==> src/rtl/coproc_pkg.sv <==
`default_nettype none
// ============================================================================
// Module   : coproc_pkg
// Purpose  : Shared definitions for the matrix coprocessor controller:
//            opcode encodings, FSM state encodings, instruction field
//            positions and the matrix-size helper.
// Revision : 1.0 - initial release
// ============================================================================
package coproc_pkg;

  // Opcodes; 0x0, 0xE and 0xF are illegal
  localparam logic [3:0] c_op_load      = 4'h1;
  localparam logic [3:0] c_op_write     = 4'h2;
  localparam logic [3:0] c_op_alu_first = 4'h3;  // SUM
  localparam logic [3:0] c_op_alu_last  = 4'hC;  // DET5
  localparam logic [3:0] c_op_store     = 4'hD;

  // Controller states
  typedef logic [2:0] state_t;
  localparam state_t c_st_idle   = 3'd0;
  localparam state_t c_st_decode = 3'd1;
  localparam state_t c_st_mem_wr = 3'd2;
  localparam state_t c_st_load   = 3'd3;
  localparam state_t c_st_exec   = 3'd4;
  localparam state_t c_st_store  = 3'd5;

  // Instruction word fields; bits [31:28] are reserved and ignored
  localparam int c_op_lsb   = 0;
  localparam int c_op_w     = 4;
  localparam int c_addr_lsb = 4;
  localparam int c_addr_w   = 8;
  localparam int c_data_lsb = 12;
  localparam int c_data_w   = 16;

  // Elements per DIM x DIM matrix
  function automatic int n2(input int dim);
    return dim * dim;
  endfunction

  function automatic logic is_alu_op(input logic [3:0] op);
    return (op >= c_op_alu_first) && (op <= c_op_alu_last);
  endfunction

endpackage
`default_nettype wire

==> src/rtl/coproc_if.sv <==
`default_nettype none
// ============================================================================
// Module   : coproc_if
// Purpose  : Bundle of the controller's instruction, memory, operand-bank and
//            ALU signals.
//            slave  : controller view (accepts instructions, drives memory/ALU)
//            master : environment view (host, memory, ALU datapath)
// Ports    : instr_valid/instr_ready/instr      instruction handshake
//            mem_req/we/addr/wdata/rdata/ack     single-element memory port
//            mat_a/mat_b (out), mat_c (in)       packed DIM x DIM matrices
//            alu_start/op/scalar/done            ALU dispatch
//            busy/loaded/err                     status
// Revision : 1.0 - initial release
// ============================================================================
interface coproc_if #(
  parameter int ELEM_W = 8,
  parameter int DIM    = 5,
  parameter int ADDR_W = 8
);
  import coproc_pkg::*;

  localparam int N2 = n2(DIM);

  logic                   instr_valid;
  logic                   instr_ready;
  logic [31:0]            instr;
  logic                   mem_req;
  logic                   mem_we;
  logic [ADDR_W-1:0]      mem_addr;
  logic [ELEM_W-1:0]      mem_wdata;
  logic [ELEM_W-1:0]      mem_rdata;
  logic                   mem_ack;
  logic [N2*ELEM_W-1:0]   mat_a;
  logic [N2*ELEM_W-1:0]   mat_b;
  logic [N2*ELEM_W-1:0]   mat_c;
  logic                   alu_start;
  logic [3:0]             alu_op;
  logic [15:0]            alu_scalar;
  logic                   alu_done;
  logic                   busy;
  logic                   loaded;
  logic                   err;

  modport slave (
    input  instr_valid, instr, mem_rdata, mem_ack, mat_c, alu_done,
    output instr_ready, mem_req, mem_we, mem_addr, mem_wdata,
           mat_a, mat_b, alu_start, alu_op, alu_scalar, busy, loaded, err
  );

  modport master (
    output instr_valid, instr, mem_rdata, mem_ack, mat_c, alu_done,
    input  instr_ready, mem_req, mem_we, mem_addr, mem_wdata,
           mat_a, mat_b, alu_start, alu_op, alu_scalar, busy, loaded, err
  );

endinterface
`default_nettype wire

==> src/rtl/coproc_ctrl_operand_bank.sv <==
`default_nettype none
// ============================================================================
// Module   : operand_bank
// Purpose  : Two DIM x DIM element register arrays (operands A and B) with a
//            single indexed write port and asynchronous clear.
// Ports    : clk, rst       clock, async active-high clear
//            we, sel_b      write enable, 0 = bank A / 1 = bank B
//            idx, wdata     element index (row*DIM+col) and data
//            mat_a, mat_b   packed contents, element k at [k*ELEM_W +: ELEM_W]
// Revision : 1.0 - initial release
// ============================================================================
module operand_bank #(
  parameter int ELEM_W = 8,
  parameter int DIM    = 5
) (
  input  logic                          clk,
  input  logic                          rst,
  input  logic                          we,
  input  logic                          sel_b,
  input  logic [$clog2(DIM*DIM)-1:0]    idx,
  input  logic [ELEM_W-1:0]             wdata,
  output logic [DIM*DIM*ELEM_W-1:0]     mat_a,
  output logic [DIM*DIM*ELEM_W-1:0]     mat_b
);

  localparam int N2 = DIM * DIM;

  logic [ELEM_W-1:0] r_a [N2];
  logic [ELEM_W-1:0] r_b [N2];

  always_ff @(posedge clk or posedge rst) begin
    if (rst) begin
      for (int k = 0; k < N2; k++) begin
        r_a[k] <= '0;
        r_b[k] <= '0;
      end
    end else if (we) begin
      if (sel_b) r_b[idx] <= wdata;
      else       r_a[idx] <= wdata;
    end
  end

  for (genvar k = 0; k < N2; k++) begin : g_pack
    assign mat_a[k*ELEM_W +: ELEM_W] = r_a[k];
    assign mat_b[k*ELEM_W +: ELEM_W] = r_b[k];
  end

endmodule
`default_nettype wire

==> src/rtl/coproc_ctrl.sv <==
`default_nettype none
// ============================================================================
// Module   : coproc_ctrl
// Purpose  : Matrix coprocessor control unit. Accepts 32-bit instructions and
//            sequences single writes, A/B burst loads into the operand bank,
//            ALU dispatch and write-back of the result matrix C.
// Ports    : clk  clock
//            rst  asynchronous active-high reset
//            bus  coproc_if.slave (instruction, memory, matrix, ALU, status)
// Revision : 1.0 - initial release
// ============================================================================
module coproc_ctrl
  import coproc_pkg::*;
#(
  parameter int ELEM_W = 8,
  parameter int DIM    = 5,
  parameter int ADDR_W = 8
) (
  input  logic    clk,
  input  logic    rst,
  coproc_if.slave bus
);

  localparam int N2    = n2(DIM);
  localparam int IDX_W = $clog2(N2);
  localparam int CNT_W = $clog2(2*N2 + 1);

  localparam logic [CNT_W-1:0] c_load_total  = CNT_W'(2*N2);
  localparam logic [CNT_W-1:0] c_store_total = CNT_W'(N2);
  localparam logic [CNT_W-1:0] c_write_total = CNT_W'(1);

  state_t              r_state;
  logic [3:0]          r_op;
  logic [ADDR_W-1:0]   r_base;
  logic [15:0]         r_data;
  logic [CNT_W-1:0]    r_cnt;      // completed transfers in the current burst
  logic                r_req;
  logic                r_we;
  logic [ADDR_W-1:0]   r_addr;
  logic [ELEM_W-1:0]   r_wdata;
  logic                r_start;
  logic [3:0]          r_alu_op;
  logic [15:0]         r_alu_scalar;
  logic                r_loaded;
  logic                r_err;

  logic                w_legal;
  logic [CNT_W-1:0]    w_total;
  logic                w_bank_we;
  logic                w_sel_b;
  logic [IDX_W-1:0]    w_idx;
  logic [IDX_W-1:0]    w_cnt_idx;
  logic [ELEM_W-1:0]   w_c_elem [N2];
  logic                w_unused_rsvd;

  assign w_unused_rsvd = ^bus.instr[31:28];

  assign w_legal = (r_op == c_op_load) || (r_op == c_op_write) ||
                   (r_op == c_op_store) || is_alu_op(r_op);

  assign w_total = (r_state == c_st_store)  ? c_store_total :
                   (r_state == c_st_mem_wr) ? c_write_total : c_load_total;

  // A and B are fetched as one contiguous 2*N2 burst: the count selects the bank
  assign w_sel_b   = (r_cnt >= CNT_W'(N2));
  assign w_idx     = IDX_W'(w_sel_b ? (r_cnt - CNT_W'(N2)) : r_cnt);
  assign w_bank_we = (r_state == c_st_load) && r_req && bus.mem_ack;
  assign w_cnt_idx = IDX_W'(r_cnt);

  for (genvar k = 0; k < N2; k++) begin : g_c_unpack
    assign w_c_elem[k] = bus.mat_c[k*ELEM_W +: ELEM_W];
  end

  always_ff @(posedge clk or posedge rst) begin
    if (rst) begin
      r_state      <= c_st_idle;
      r_op         <= '0;
      r_base       <= '0;
      r_data       <= '0;
      r_cnt        <= '0;
      r_req        <= 1'b0;
      r_we         <= 1'b0;
      r_addr       <= '0;
      r_wdata      <= '0;
      r_start      <= 1'b0;
      r_alu_op     <= '0;
      r_alu_scalar <= '0;
      r_loaded     <= 1'b0;
      r_err        <= 1'b0;
    end else begin
      case (r_state)
        c_st_idle: begin
          if (bus.instr_valid) begin
            r_op    <= bus.instr[c_op_lsb +: c_op_w];
            r_base  <= ADDR_W'(bus.instr[c_addr_lsb +: c_addr_w]);
            r_data  <= bus.instr[c_data_lsb +: c_data_w];
            r_state <= c_st_decode;
          end
        end

        // Issues the first transfer directly so mem_req rises right after
        c_st_decode: begin
          r_cnt <= '0;
          if (!w_legal) begin
            r_err   <= 1'b1;
            r_state <= c_st_idle;
          end else begin
            r_err <= 1'b0;
            if (r_op == c_op_write) begin
              r_req   <= 1'b1;
              r_we    <= 1'b1;
              r_addr  <= r_base;
              r_wdata <= r_data[ELEM_W-1:0];
              r_state <= c_st_mem_wr;
            end else if (r_op == c_op_load) begin
              r_req   <= 1'b1;
              r_we    <= 1'b0;
              r_addr  <= r_base;
              r_state <= c_st_load;
            end else if (r_op == c_op_store) begin
              r_req   <= 1'b1;
              r_we    <= 1'b1;
              r_addr  <= r_base;
              r_wdata <= w_c_elem[0];
              r_state <= c_st_store;
            end else begin
              r_alu_op     <= r_op;
              r_alu_scalar <= r_data;
              if (r_loaded) begin
                r_start <= 1'b1;
                r_state <= c_st_exec;
              end else begin
                // Operands missing: implicit load from address 0 first
                r_base  <= '0;
                r_req   <= 1'b1;
                r_we    <= 1'b0;
                r_addr  <= '0;
                r_state <= c_st_load;
              end
            end
          end
        end

        // Shared burst engine: request held until ack, then one idle cycle
        // in which either the next transfer is issued or the burst retires.
        c_st_mem_wr, c_st_load, c_st_store: begin
          if (r_req) begin
            if (bus.mem_ack) begin
              r_req <= 1'b0;
              r_cnt <= r_cnt + CNT_W'(1);
            end
          end else if (r_cnt == w_total) begin
            case (r_state)
              c_st_mem_wr: begin
                r_loaded <= 1'b0;
                r_state  <= c_st_idle;
              end
              c_st_load: begin
                r_loaded <= 1'b1;
                if (r_op == c_op_load) begin
                  r_state <= c_st_idle;
                end else begin
                  r_start <= 1'b1;
                  r_state <= c_st_exec;
                end
              end
              default: r_state <= c_st_idle;
            endcase
          end else begin
            r_req  <= 1'b1;
            r_addr <= r_base + ADDR_W'(r_cnt);
            if (r_state == c_st_store) r_wdata <= w_c_elem[w_cnt_idx];
          end
        end

        c_st_exec: begin
          if (bus.alu_done) begin
            r_start <= 1'b0;
            r_state <= c_st_idle;
          end
        end

        default: r_state <= c_st_idle;
      endcase
    end
  end

  operand_bank #(
    .ELEM_W (ELEM_W),
    .DIM    (DIM)
  ) u_bank (
    .clk    (clk),
    .rst    (rst),
    .we     (w_bank_we),
    .sel_b  (w_sel_b),
    .idx    (w_idx),
    .wdata  (bus.mem_rdata),
    .mat_a  (bus.mat_a),
    .mat_b  (bus.mat_b)
  );

  assign bus.instr_ready = (r_state == c_st_idle) && !rst;
  assign bus.mem_req     = r_req;
  assign bus.mem_we      = r_we;
  assign bus.mem_addr    = r_addr;
  assign bus.mem_wdata   = r_wdata;
  assign bus.alu_start   = r_start;
  assign bus.alu_op      = r_alu_op;
  assign bus.alu_scalar  = r_alu_scalar;
  assign bus.busy        = (r_state != c_st_idle);
  assign bus.loaded      = r_loaded;
  assign bus.err         = r_err;

endmodule
`default_nettype wire

==> src/flat_wrapper.sv <==
// flat-port wrapper written by rule: the top's interface ports become plain ports
module coproc_ctrl_flat import coproc_pkg::*;
#(
  parameter int ELEM_W = 8,
  parameter int DIM    = 5,
  parameter int ADDR_W = 8
)
  (clk, rst, bus_instr_valid, bus_instr, bus_mem_rdata, bus_mem_ack, bus_mat_c, bus_alu_done, bus_instr_ready, bus_mem_req, bus_mem_we, bus_mem_addr, bus_mem_wdata, bus_mat_a, bus_mat_b, bus_alu_start, bus_alu_op, bus_alu_scalar, bus_busy, bus_loaded, bus_err);
  coproc_if #(.ELEM_W(ELEM_W), .DIM(DIM), .ADDR_W(ADDR_W)) bus_i ();
  input  logic clk;
  input  logic rst;
  input wire logic [$bits(bus_i.instr_valid)-1:0] bus_instr_valid;
  input wire logic [$bits(bus_i.instr)-1:0] bus_instr;
  input wire logic [$bits(bus_i.mem_rdata)-1:0] bus_mem_rdata;
  input wire logic [$bits(bus_i.mem_ack)-1:0] bus_mem_ack;
  input wire logic [$bits(bus_i.mat_c)-1:0] bus_mat_c;
  input wire logic [$bits(bus_i.alu_done)-1:0] bus_alu_done;
  output wire logic [$bits(bus_i.instr_ready)-1:0] bus_instr_ready;
  output wire logic [$bits(bus_i.mem_req)-1:0] bus_mem_req;
  output wire logic [$bits(bus_i.mem_we)-1:0] bus_mem_we;
  output wire logic [$bits(bus_i.mem_addr)-1:0] bus_mem_addr;
  output wire logic [$bits(bus_i.mem_wdata)-1:0] bus_mem_wdata;
  output wire logic [$bits(bus_i.mat_a)-1:0] bus_mat_a;
  output wire logic [$bits(bus_i.mat_b)-1:0] bus_mat_b;
  output wire logic [$bits(bus_i.alu_start)-1:0] bus_alu_start;
  output wire logic [$bits(bus_i.alu_op)-1:0] bus_alu_op;
  output wire logic [$bits(bus_i.alu_scalar)-1:0] bus_alu_scalar;
  output wire logic [$bits(bus_i.busy)-1:0] bus_busy;
  output wire logic [$bits(bus_i.loaded)-1:0] bus_loaded;
  output wire logic [$bits(bus_i.err)-1:0] bus_err;
  assign bus_i.instr_valid = bus_instr_valid;
  assign bus_i.instr = bus_instr;
  assign bus_i.mem_rdata = bus_mem_rdata;
  assign bus_i.mem_ack = bus_mem_ack;
  assign bus_i.mat_c = bus_mat_c;
  assign bus_i.alu_done = bus_alu_done;
  assign bus_instr_ready = bus_i.instr_ready;
  assign bus_mem_req = bus_i.mem_req;
  assign bus_mem_we = bus_i.mem_we;
  assign bus_mem_addr = bus_i.mem_addr;
  assign bus_mem_wdata = bus_i.mem_wdata;
  assign bus_mat_a = bus_i.mat_a;
  assign bus_mat_b = bus_i.mat_b;
  assign bus_alu_start = bus_i.alu_start;
  assign bus_alu_op = bus_i.alu_op;
  assign bus_alu_scalar = bus_i.alu_scalar;
  assign bus_busy = bus_i.busy;
  assign bus_loaded = bus_i.loaded;
  assign bus_err = bus_i.err;
  coproc_ctrl #(.ELEM_W(ELEM_W), .DIM(DIM), .ADDR_W(ADDR_W)) u_core (.clk(clk), .rst(rst), .bus(bus_i));
endmodule
==> config.mk <==
export PLATFORM = ihp-sg13g2
export DESIGN_NAME = coproc_ctrl_flat
export DESIGN_NICKNAME = d
export VERILOG_FILES = /design/src/rtl/coproc_pkg.sv /design/src/rtl/coproc_if.sv /design/src/rtl/coproc_ctrl_operand_bank.sv /design/src/rtl/coproc_ctrl.sv /design/src/flat_wrapper.sv
export SDC_FILE = /design/constraint.sdc
export NUM_CORES = 1
export LEC_CHECK = 0
export ABC_AREA = 0
export BUFFER_PORTS_ARGS = -buffer_cell sg13g2_buf_1
export CAP_MARGIN = 5
export CORE_UTILIZATION = 25
export CTS_BUF_LIST = sg13g2_buf_4
export CTS_CLUSTER_SIZE = 4
export DETAILED_ROUTE_END_ITERATION = 10
export PLACE_DENSITY = 0.54
export RECOVER_POWER = 50
export SLEW_MARGIN = 20
export SYNTH_ARGS = -nofsm -noshare
export SYNTH_HDL_FRONTEND = slang
export SYNTH_SLANG_ARGS = --single-unit
==> constraint.sdc <==
create_clock -name clk -period 10.62 [get_ports clk]
set_clock_uncertainty 0.15 [all_clocks]
set_input_delay 2.124 -clock clk [delete_from_list [all_inputs] [get_ports clk]]
set_output_delay 2.124 -clock clk [all_outputs]
set_load 0.02 [all_outputs]
==> impl_metrics.tcl, run 1 <==
set metrics [dict create \
    power.density_mw_per_mm2 105 \
    io_pins 688 \
    routed_wl_um 115000 \
    drive_above_1_share 0.0772 \
    hold_class "flop to flop" \
    timing.rr.end "u_core.u_bank.mat_a[34]" \
    period_share 0.441 \
    grt_setup_unrepaired "no" \
    hp-start "u_core.bus.alu_op[0]" \
    grt_pass1_wl_um 159000 \
    ys.flop_type "dfrbpq_1" \
    max-cap-violations 0 \
    antenna_cells 0 \
    ys_seq_area_frac 0.595 \
    tap_cells 0 \
    crit_type "primary input to primary output" \
    tritoncts "done" \
    holdPathEnd "u_core.bus.alu_op[0]" \
    cts_root_buf "buf_4" \
    cts_setup_buffers 0 \
    critPathArrivalTime_ps 2410 \
    outcome "finished, violations left" \
    r2r_slack_ps 7430 \
    synth_area_per_cell_um2 25.2 \
    die_w_um 432 \
    portBuffers 683 \
    drtPass1Iterations 5 \
    drt_iter0_markers 765 \
    violations "fanout limit" \
    post_synth_num_cell_types 34 \
    fmax_mhz 213 \
    die_area_mm2 0.186 \
    reg2reg_depth 7 \
    final_common_cell "buf_1" \
    synth_top_area_cell "dfrbpq_1" \
    synth_warnings 1 \
    drc 0 \
    gp_congestion 0.627 \
    synth_area_mm2 0.0393 \
    layout_common_cells "869 x buf_1, 478 x dfrbpq_1, 471 x mux2_1" \
    die_h_um 432 \
    finalSetupTns_ps 0 \
    tightest_slew_ps 1250 \
    htreeDepth 5 \
    wire_per_inst_um 47.4 \
    cp-start-kind "primary input" \
    ys_seq_elements 478 \
    insertion_delay_ps 580 \
    cp_max_fo 2 \
    rows 104 \
    numCtsBuffers 171 \
    cts_repair_resize_count 0 \
    hold_buffers 0 \
    peakVddDrop_mv 2.00 \
    finalHoldViolations 0 \
    n_fill_cell 10052 \
    clock-sinks 478 \
    synthTopCellsByArea "dfrbpq_1 60%, mux2_1 22%, mux4_1 5.1%, buf_1 1.4%, buf_4 1.4%" \
    overflow 0 \
    nets 2667 \
    finalPower_mw 4.88 \
    grt_pass1_vias 17010 \
    vias_per_cell 6.27 \
    r2r-start "u_core.r_cnt[0]" \
    synth_top_area_frac 0.595 \
    endpoint_kind "primary output" \
    grt_max_degree 17 \
    syn_to_final_growth_pct 17.7 \
    synthCells 1561 \
    postRouteAntennaNets 0 \
    grtUsageTotal 0.0778 \
    worstPathRequired_ps 8350 \
    maxSlewHeadroom 0.501 \
    slew_violations 0 \
    clockBufferDepth 4 \
    hpwl_um 93200 \
    antenna_found_initial 0 \
    setup_violations 0 \
    drv_fanout 1 \
    syn-num-nets 1806 \
    vias 15266 \
    hold_path_depth 2 \
    period_needed_ps 4690 \
    path_clk_slew_ps 40 \
    start_util 0.253 \
    core_area_mm2 0.156 \
    p_leak_nw 7090 \
]
## cells by family after synthesis
family          Yosys count  share of synthesized area
mux                     524                      0.269
buf+inv                 202                     0.0515
compound gates          119                     0.0306
xor+xnor                  7                    0.00258
flops                   478                      0.595
simple gates            231                     0.0513
## where the power goes
part           total [mW]  switching [mW]  internal [mW]
sequential           2.82          0.0981           2.73
clock                1.12           0.499          0.611
combinational       0.937           0.518          0.419
## Yosys cell counts, types with 6 or more instances
library cell / n
nor2_1: 49
or2_1: 7
nand2_1: 51
a21oi_1: 28
nand2_2: 7
and2_1: 25
nor4_1: 9
buf_2: 55
nand4_1: 6
buf_8: 11
nand3_1: 14
nor3_1: 25
dfrbpq_1: 478
nor2_2: 10
a221oi_1: 7
mux2_1: 471
buf_1: 76
a21o_1: 19
o21ai_1: 55
inv_1: 19
nand2b_1: 14
a22oi_1: 10
buf_4: 38
mux4_1: 53
## area by class of cell
type                    instances  area (um2)  area share
clock buffers                 177        2570      0.0555
clock inverters                 8        47.2     0.00102
inverters                      21         118     0.00255
multi-input cells             881       13800       0.299
flip-flops and latches        478       23400       0.506
repair buffers                869        6310       0.136
## flip-flops by register name, summed over array words and instances, names as in the netlist
signal,cells
u_core.bus.mem_we,1
u_core.bus.alu_start,1
u_core.r_data,16
u_core.r_cnt,6
u_core.bus.mem_req,1
u_core.bus.mem_addr,8
u_core.r_state,3
u_core.u_bank.mat_b,200
u_core.bus.alu_op,4
u_core.u_bank.mat_a,200
u_core.bus.loaded,1
u_core.r_op,4
u_core.r_base,8
u_core.bus.mem_wdata,8
u_core.bus.err,1
u_core.bus.alu_scalar,16
## worst max-delay path: stages
cell    delay, ps
buf_1          70
nor2_1         80
buf_1         140
## stage by stage
stage | utilization | instances | worst slack, ps | hold WS [ps] | instance area (um2)
6_report | 0.297 | 2434 | 5930 | 147 | 46300
5_1_grt | 0.297 | 2434 | 5900 | 167 | 46300
4_1_cts | 0.298 | 2434 | 5930 | 147 | 46300
3_5_place_dp | 0.281 | 2249 | 5940 | 143 | 43700
3_3_place_gp | 0.281 | 2249 | 5960 | 146 | 43700
2_1_floorplan | - | 1561 | 108 | 141 | 39300
## per-layer routing
metal	global-route usage	routed length [um]	vias up
Metal4	0.000179	979	0
Metal3	0.142	58300	189
Metal1	-	-	7690
Metal5	0	0	-
Metal2	0.171	56100	7387
## how the worst max path moves through the flow
stage,start,cells after the start,to
floorplan,rst,1,u_core.bus.alu_op[0]
global placement,rst,3,bus_instr_ready
detailed placement,rst,3,bus_instr_ready
CTS,rst,3,bus_instr_ready
global route,rst,3,bus_instr_ready
finish,rst,3,bus_instr_ready
Note: power is estimated with default switching activity, not from simulation.
==> run 2, diff against run 1 <==
--- a/config.mk
+++ b/config.mk
@@ -12,7 +12,7 @@
 export CTS_BUF_LIST = sg13g2_buf_4
 export CTS_CLUSTER_SIZE = 4
 export DETAILED_ROUTE_END_ITERATION = 10
-export PLACE_DENSITY = 0.54
+export PLACE_DENSITY = 0.52
 export RECOVER_POWER = 50
 export SLEW_MARGIN = 20
 export SYNTH_ARGS = -nofsm -noshare
==> constraint.sdc (replaced) <==
create_clock -name clk -period 4.32 [get_ports clk]
set_clock_uncertainty 0.15 [all_clocks]
set_input_delay 0.864 -clock clk [delete_from_list [all_inputs] [get_ports clk]]
set_output_delay 0.864 -clock clk [all_outputs]
set_load 0.02 [all_outputs]
==> impl_metrics.tcl, run 2 (same netlist as run 1, synthesis figures left out) <==
set metrics [dict create \
    cp-start-kind "flop" \
    endpoint_kind "flop" \
    die_w_um 432 \
    routed_wl_um 116000 \
    cts_setup_buffers 0 \
    period_needed_ps 2750 \
    hpwl_um 93400 \
    core_area_mm2 0.156 \
    hold_class "flop to flop" \
    cp_max_fo 8 \
    grt_max_degree 17 \
    max-cap-violations 0 \
    nets 2675 \
    power.density_mw_per_mm2 259 \
    final_area_mm2 0.0464 \
    tightest_slew_ps 930 \
    r2r_slack_ps 1570 \
    layout_common_cells "875 x buf_1, 478 x dfrbpq_1, 471 x mux2_1" \
    path_clk_slew_ps 40 \
    die_area_mm2 0.186 \
    vias 15313 \
    vias_per_cell 6.27 \
    clockBufferDepth 4 \
    period_share 0.637 \
    tap_cells 0 \
    crit_end "u_core.bus.mem_wdata[7]" \
    grtUsageTotal 0.0791 \
    antenna_found_initial 1 \
    fin_cells 2441 \
    drt_iter0_markers 698 \
    grt_pass1_wl_um 161000 \
    drive_above_1_share 0.0823 \
    reg2reg_depth 10 \
    io_pins 688 \
    clock-sinks 478 \
    grt_pass1_vias 17151 \
    crit_type "flop to flop" \
    final_common_cell "buf_1" \
    wirelength_metal2_um 57300 \
    drtPass1Iterations 5 \
    r2r-start "u_core.r_cnt[0]" \
    htreeDepth 5 \
    cp-startpoint "u_core.r_cnt[0]" \
    violations "fanout limit" \
    drv_fanout 1 \
    wl_metal4_um 976 \
    tritoncts "done" \
    postRouteAntennaNets 0 \
    cts_root_buf "buf_4" \
    slew_violations 0 \
    wl_metal3_um 58200 \
    gp_congestion 0.627 \
    numCtsBuffers 170 \
    finalHoldViolations 0 \
    placed_cells 2258 \
    setup_violations 0 \
    worstPathRequired_ps 4620 \
    drc 0 \
    antenna_cells 0 \
    top_layer "Metal5" \
    critPathArrivalTime_ps 3050 \
    overflow 0 \
    maxSlewHeadroom 0.629 \
    p_leak_nw 7080 \
    final_core_util 0.298 \
    portBuffers 683 \
    outcome "finished, violations left" \
    fmax_mhz 364 \
    wire_per_inst_um 47.7 \
    syn_to_final_growth_pct 18.0 \
    finalSetupTns_ps 0 \
    grt_setup_unrepaired "no" \
    peakVddDrop_mv 3.21 \
    placed_area_mm2 0.0438 \
    timing.rr.end "u_core.bus.mem_wdata[7]" \
    hold_buffers 0 \
    die_h_um 432 \
    cts_repair_resize_count 0 \
    start_util 0.253 \
    rows 104 \
    insertion_delay_ps 610 \
]
[run 2: cell types whose count changed in the layout (fill, tap and decap cells not counted)]
| cell | change |
|---|---|
| nor2_1 | -7 |
| nand2b_1 | -1 |
| nand2b_2 | +1 |
| buf_1 | +6 |
| buf_2 | +3 |
| nand2_2 | +4 |
| nor2_2 | +7 |
| nand2_1 | -4 |
| inv_2 | -2 |
[run 2: report_power, final]
group,internal (mW),switching [mW]
Clock,1.50,1.22
Sequential,6.70,0.235
Combinational,1.03,1.29
Total,9.23,2.75
[run 2: worst min path at each step]
stage / from / endpoint / slack [ps] / cells after the start
2_1_floorplan: u_core.r_base[7] / u_core.r_base[7] / 140 / 2
3_3_place_gp: u_core.bus.alu_op[0] / u_core.bus.alu_op[0] / 140 / 2
3_5_place_dp: u_core.bus.alu_op[0] / u_core.bus.alu_op[0] / 140 / 2
4_1_cts: u_core.bus.alu_op[0] / u_core.bus.alu_op[0] / 150 / 2
5_1_grt: bus_instr[0] / u_core.r_op[0] / 40 / 3
6_report: u_core.bus.alu_op[0] / u_core.bus.alu_op[0] / 160 / 2
[run 2: final cells by class]
| cell class | count | area [um2] |
|---|---|---|
| Clock inverter | 6 | 32.7 |
| Sequential cell | 478 | 23400 |
| Inverter | 21 | 118 |
| Timing Repair Buffer | 878 | 6380 |
| Clock buffer | 177 | 2570 |
| Fill cell | 10077 | 109000 |
| Multi-Input combinational cell | 881 | 13900 |
[run 2: critical path: stages, from the launching register on]
cell and delay, ps:
dfrbpq_1 250, buf_1 320, buf_1 270, buf_1 250, buf_1 230, buf_1 340
mux4_1 330, mux4_1 200, o21ai_1 90, o21ai_1 70, mux2_1 120
[run 2: through the flow]
step	setup WS, ps	hold slack, ps	total power [mW]
2_1_floorplan	1040	141	8.68
3_3_place_gp	1230	140	9.33
3_5_place_dp	1270	141	9.37
4_1_cts	1520	152	12.1
5_1_grt	1310	39.9	12.5
6_report	1570	155	12.0
[run 2: metal layers]
metal	vias up	global-route usage
Metal3	172	0.143
Metal2	7445	0.175
Metal5	-	0
Metal4	2	0.000447
Metal1	7694	-
==> run 3, diff against run 2 <==
--- a/config.mk
+++ b/config.mk
@@ -5,14 +5,14 @@
 export SDC_FILE = /design/constraint.sdc
 export NUM_CORES = 1
 export LEC_CHECK = 0
-export ABC_AREA = 0
+export ABC_AREA = 1
 export BUFFER_PORTS_ARGS = -buffer_cell sg13g2_buf_1
 export CAP_MARGIN = 5
 export CORE_UTILIZATION = 25
 export CTS_BUF_LIST = sg13g2_buf_4
 export CTS_CLUSTER_SIZE = 4
 export DETAILED_ROUTE_END_ITERATION = 10
-export PLACE_DENSITY = 0.52
+export PLACE_DENSITY = 0.54
 export RECOVER_POWER = 50
 export SLEW_MARGIN = 20
 export SYNTH_ARGS = -nofsm -noshare
==> constraint.sdc (replaced) <==
create_clock -name clk -period 2.3 [get_ports clk]
set_clock_uncertainty 0.15 [all_clocks]
set_input_delay 0.46 -clock clk [delete_from_list [all_inputs] [get_ports clk]]
set_output_delay 0.46 -clock clk [all_outputs]
set_load 0.02 [all_outputs]
==> impl_metrics.tcl, run 3 <==
set metrics [dict create \
    drive_above_1_share 0.0902 \
    maxSlewHeadroom 0.815 \
    reg2reg_depth 13 \
    overflow 0 \
    cts_root_buf "buf_4" \
    syn_to_final_growth_pct 27.3 \
    drv_fanout 1 \
    numCtsBuffers 170 \
    holdPathEnd "u_core.u_bank.mat_b[73]" \
    synth_top_area_cell "dfrbpq_1" \
    synth_area_per_cell_um2 17.4 \
    vias_per_cell 5.98 \
    hold_path_depth 3 \
    vias 19742 \
    finalSetupTns_ps 0 \
    synth_warnings 1 \
    power.density_mw_per_mm2 465 \
    wire_per_inst_um 38.7 \
    tritoncts "done" \
    path_clk_slew_ps 40 \
    core_area_mm2 0.149 \
    busiest_layer "Metal2" \
    clock-sinks 478 \
    grt_pass1_wl_um 174000 \
    synth_area_mm2 0.0376 \
    gp_congestion 0.628 \
    post_synth_num_cell_types 27 \
    max-cap-violations 0 \
    r2r_slack_ps 110 \
    antenna_found_initial 0 \
    path_cells "buf_1, nand2_1, inv_1, buf_8, buf_1, buf_2, a221oi_1, a21oi_1, a221oi_1, nor3_1, nor2_1, nor2_1, dlygate4sd3_1" \
    ys_seq_elements 478 \
    period_needed_ps 2190 \
    syn-num-nets 2407 \
    synth_top_area_frac 0.623 \
    drc 0 \
    io_pins 688 \
    cp-start-kind "flop" \
    peakVddDrop_mv 9.10 \
    nets 3537 \
    grtUsageTotal 0.0894 \
    multi_input_area_mm2 0.0120 \
    die_w_um 423 \
    grt_max_degree 17 \
    ys_top_cells_by_count "520 x nand2_1, 478 x dfrbpq_1, 458 x o21ai_1" \
    antenna_cells 0 \
    r2r-start "u_core.r_cnt[0]" \
    slew_violations 0 \
    hp-start "bus_mem_rdata[1]" \
    final_core_util 0.320 \
    rows 102 \
    regArea_mm2 0.0234 \
    metal2_usage 0.199 \
    drt_iter0_markers 1192 \
    hpwl_um 103000 \
    period_share 0.953 \
    outcome "finished, violations left" \
    drtPass1Iterations 5 \
    synthTopCellsByArea "dfrbpq_1 62%, o21ai_1 11%, nand2_1 10%, a21oi_1 2.6%, nand3_1 2.6%" \
    synthCells 2162 \
    tap_cells 0 \
    cp_max_fo 8 \
    p_leak_nw 6530 \
    grt_setup_unrepaired "yes" \
    final_common_cell "buf_1" \
    finalHoldViolations 0 \
    clockBufferDepth 4 \
    timing.rr.end "u_core.bus.mem_wdata[3]" \
    die_area_mm2 0.179 \
    metal4_usage 0.00326 \
    worstPathRequired_ps 2620 \
    insertion_delay_ps 610 \
    layout_common_cells "1019 x buf_1, 518 x nand2_1, 478 x dfrbpq_1" \
    critPathArrivalTime_ps 2510 \
    endpoint_kind "flop" \
    routed_wl_um 128000 \
    fmax_mhz 456 \
    hold_class "primary input to flop" \
    portBuffers 683 \
    critical-path-slowest-cell "dlygate4sd3_1" \
    slowest_delay_ps 360 \
    tightest_slew_ps 464 \
    crit_type "flop to flop" \
    n_fill_cell 9905 \
    violations "fanout limit" \
    postRouteAntennaNets 0 \
    grt_pass1_vias 20036 \
    setup_violations 0 \
    ys.flop_type "dfrbpq_1" \
    start_util 0.252 \
    grtUsagemetal3 0.159 \
    yosys.cell_count.top_type "nand2_1" \
    htreeDepth 5 \
    ys_seq_area_frac 0.623 \
    die_h_um 423 \
]
run 3: metal layers:
metal	part of all wire	wire length, um	up-vias
Metal1	-	-	9973
Metal3	0.49	63000	442
Metal4	0.033	4280	8
Metal2	0.47	60300	9319
Metal5	0.00074	95	-
run 3: kinds of logic after synthesis:
kind of cell	after synthesis	share of synthesized area
flops	478	0.623
compound gates	646	0.161
xor+xnor	8	0.00309
mux	3	0.00145
simple gates	743	0.153
buf+inv	284	0.0573
run 3: power breakdown:
part | internal, mW | switching, mW
sequential | 12.4 | 0.283
combinational | 1.40 | 2.97
clock | 2.82 | 2.35
total | 16.6 | 5.60
run 3: cell type report:
| class | count | share of cell area |
|---|---|---|
| flip-flops and latches | 478 | 0.490 |
| multi-input cells | 1400 | 0.251 |
| repair buffers | 1157 | 0.195 |
| clock buffers | 177 | 0.0537 |
| inverters | 85 | 0.00983 |
| clock inverters | 5 | 0.000607 |
run 3: how the worst max path moves through the flow:
stage | startpoint | endpoint | slack [ps]
final | u_core.r_cnt[0] | u_core.bus.mem_wdata[3] | 110
after global routing | u_core.r_cnt[0] | u_core.bus.mem_wdata[3] | -10
after CTS | u_core.r_cnt[0] | u_core.u_bank.mat_a[143] | 20
after detailed placement | u_core.r_cnt[0] | u_core.u_bank.mat_a[143] | 30
after global placement | u_core.r_cnt[0] | u_core.u_bank.mat_a[143] | 60
after floorplan | rst | u_core.bus.alu_op[0] | 430
run 3: critical path, delay by kind of cell (launching register included):
family	cells	cell delay (ps)
AOI/OAI and AO/OA	3	270
DFF	1	190
and+or+nand+nor	4	400
buffers and inverters	6	1060
run 3: repair_timing:
item	4_1_cts	5_1_grt
cloned	0	0
endpoints found under the hold margin	30	6
endpoints found under the setup margin	2	252
setup buffers	0	39
hold buffers	33	6
pin swaps	2	19
resized for setup	0	15
run 3: through the flow:
stage	std cells	hold WS (ps)	instance area, um2	worst slack [ps]	total power [mW]
3_5_place_dp	3042	124	44100	34.0	17.1
3_3_place_gp	3042	126	44100	56.1	17.1
6_report	3302	120	47800	109	22.2
5_1_grt	3302	14.4	47800	-14.9	23.3
2_1_floorplan	2162	121	37600	429	15.3
4_1_cts	3257	3.65	47300	15.4	22.3
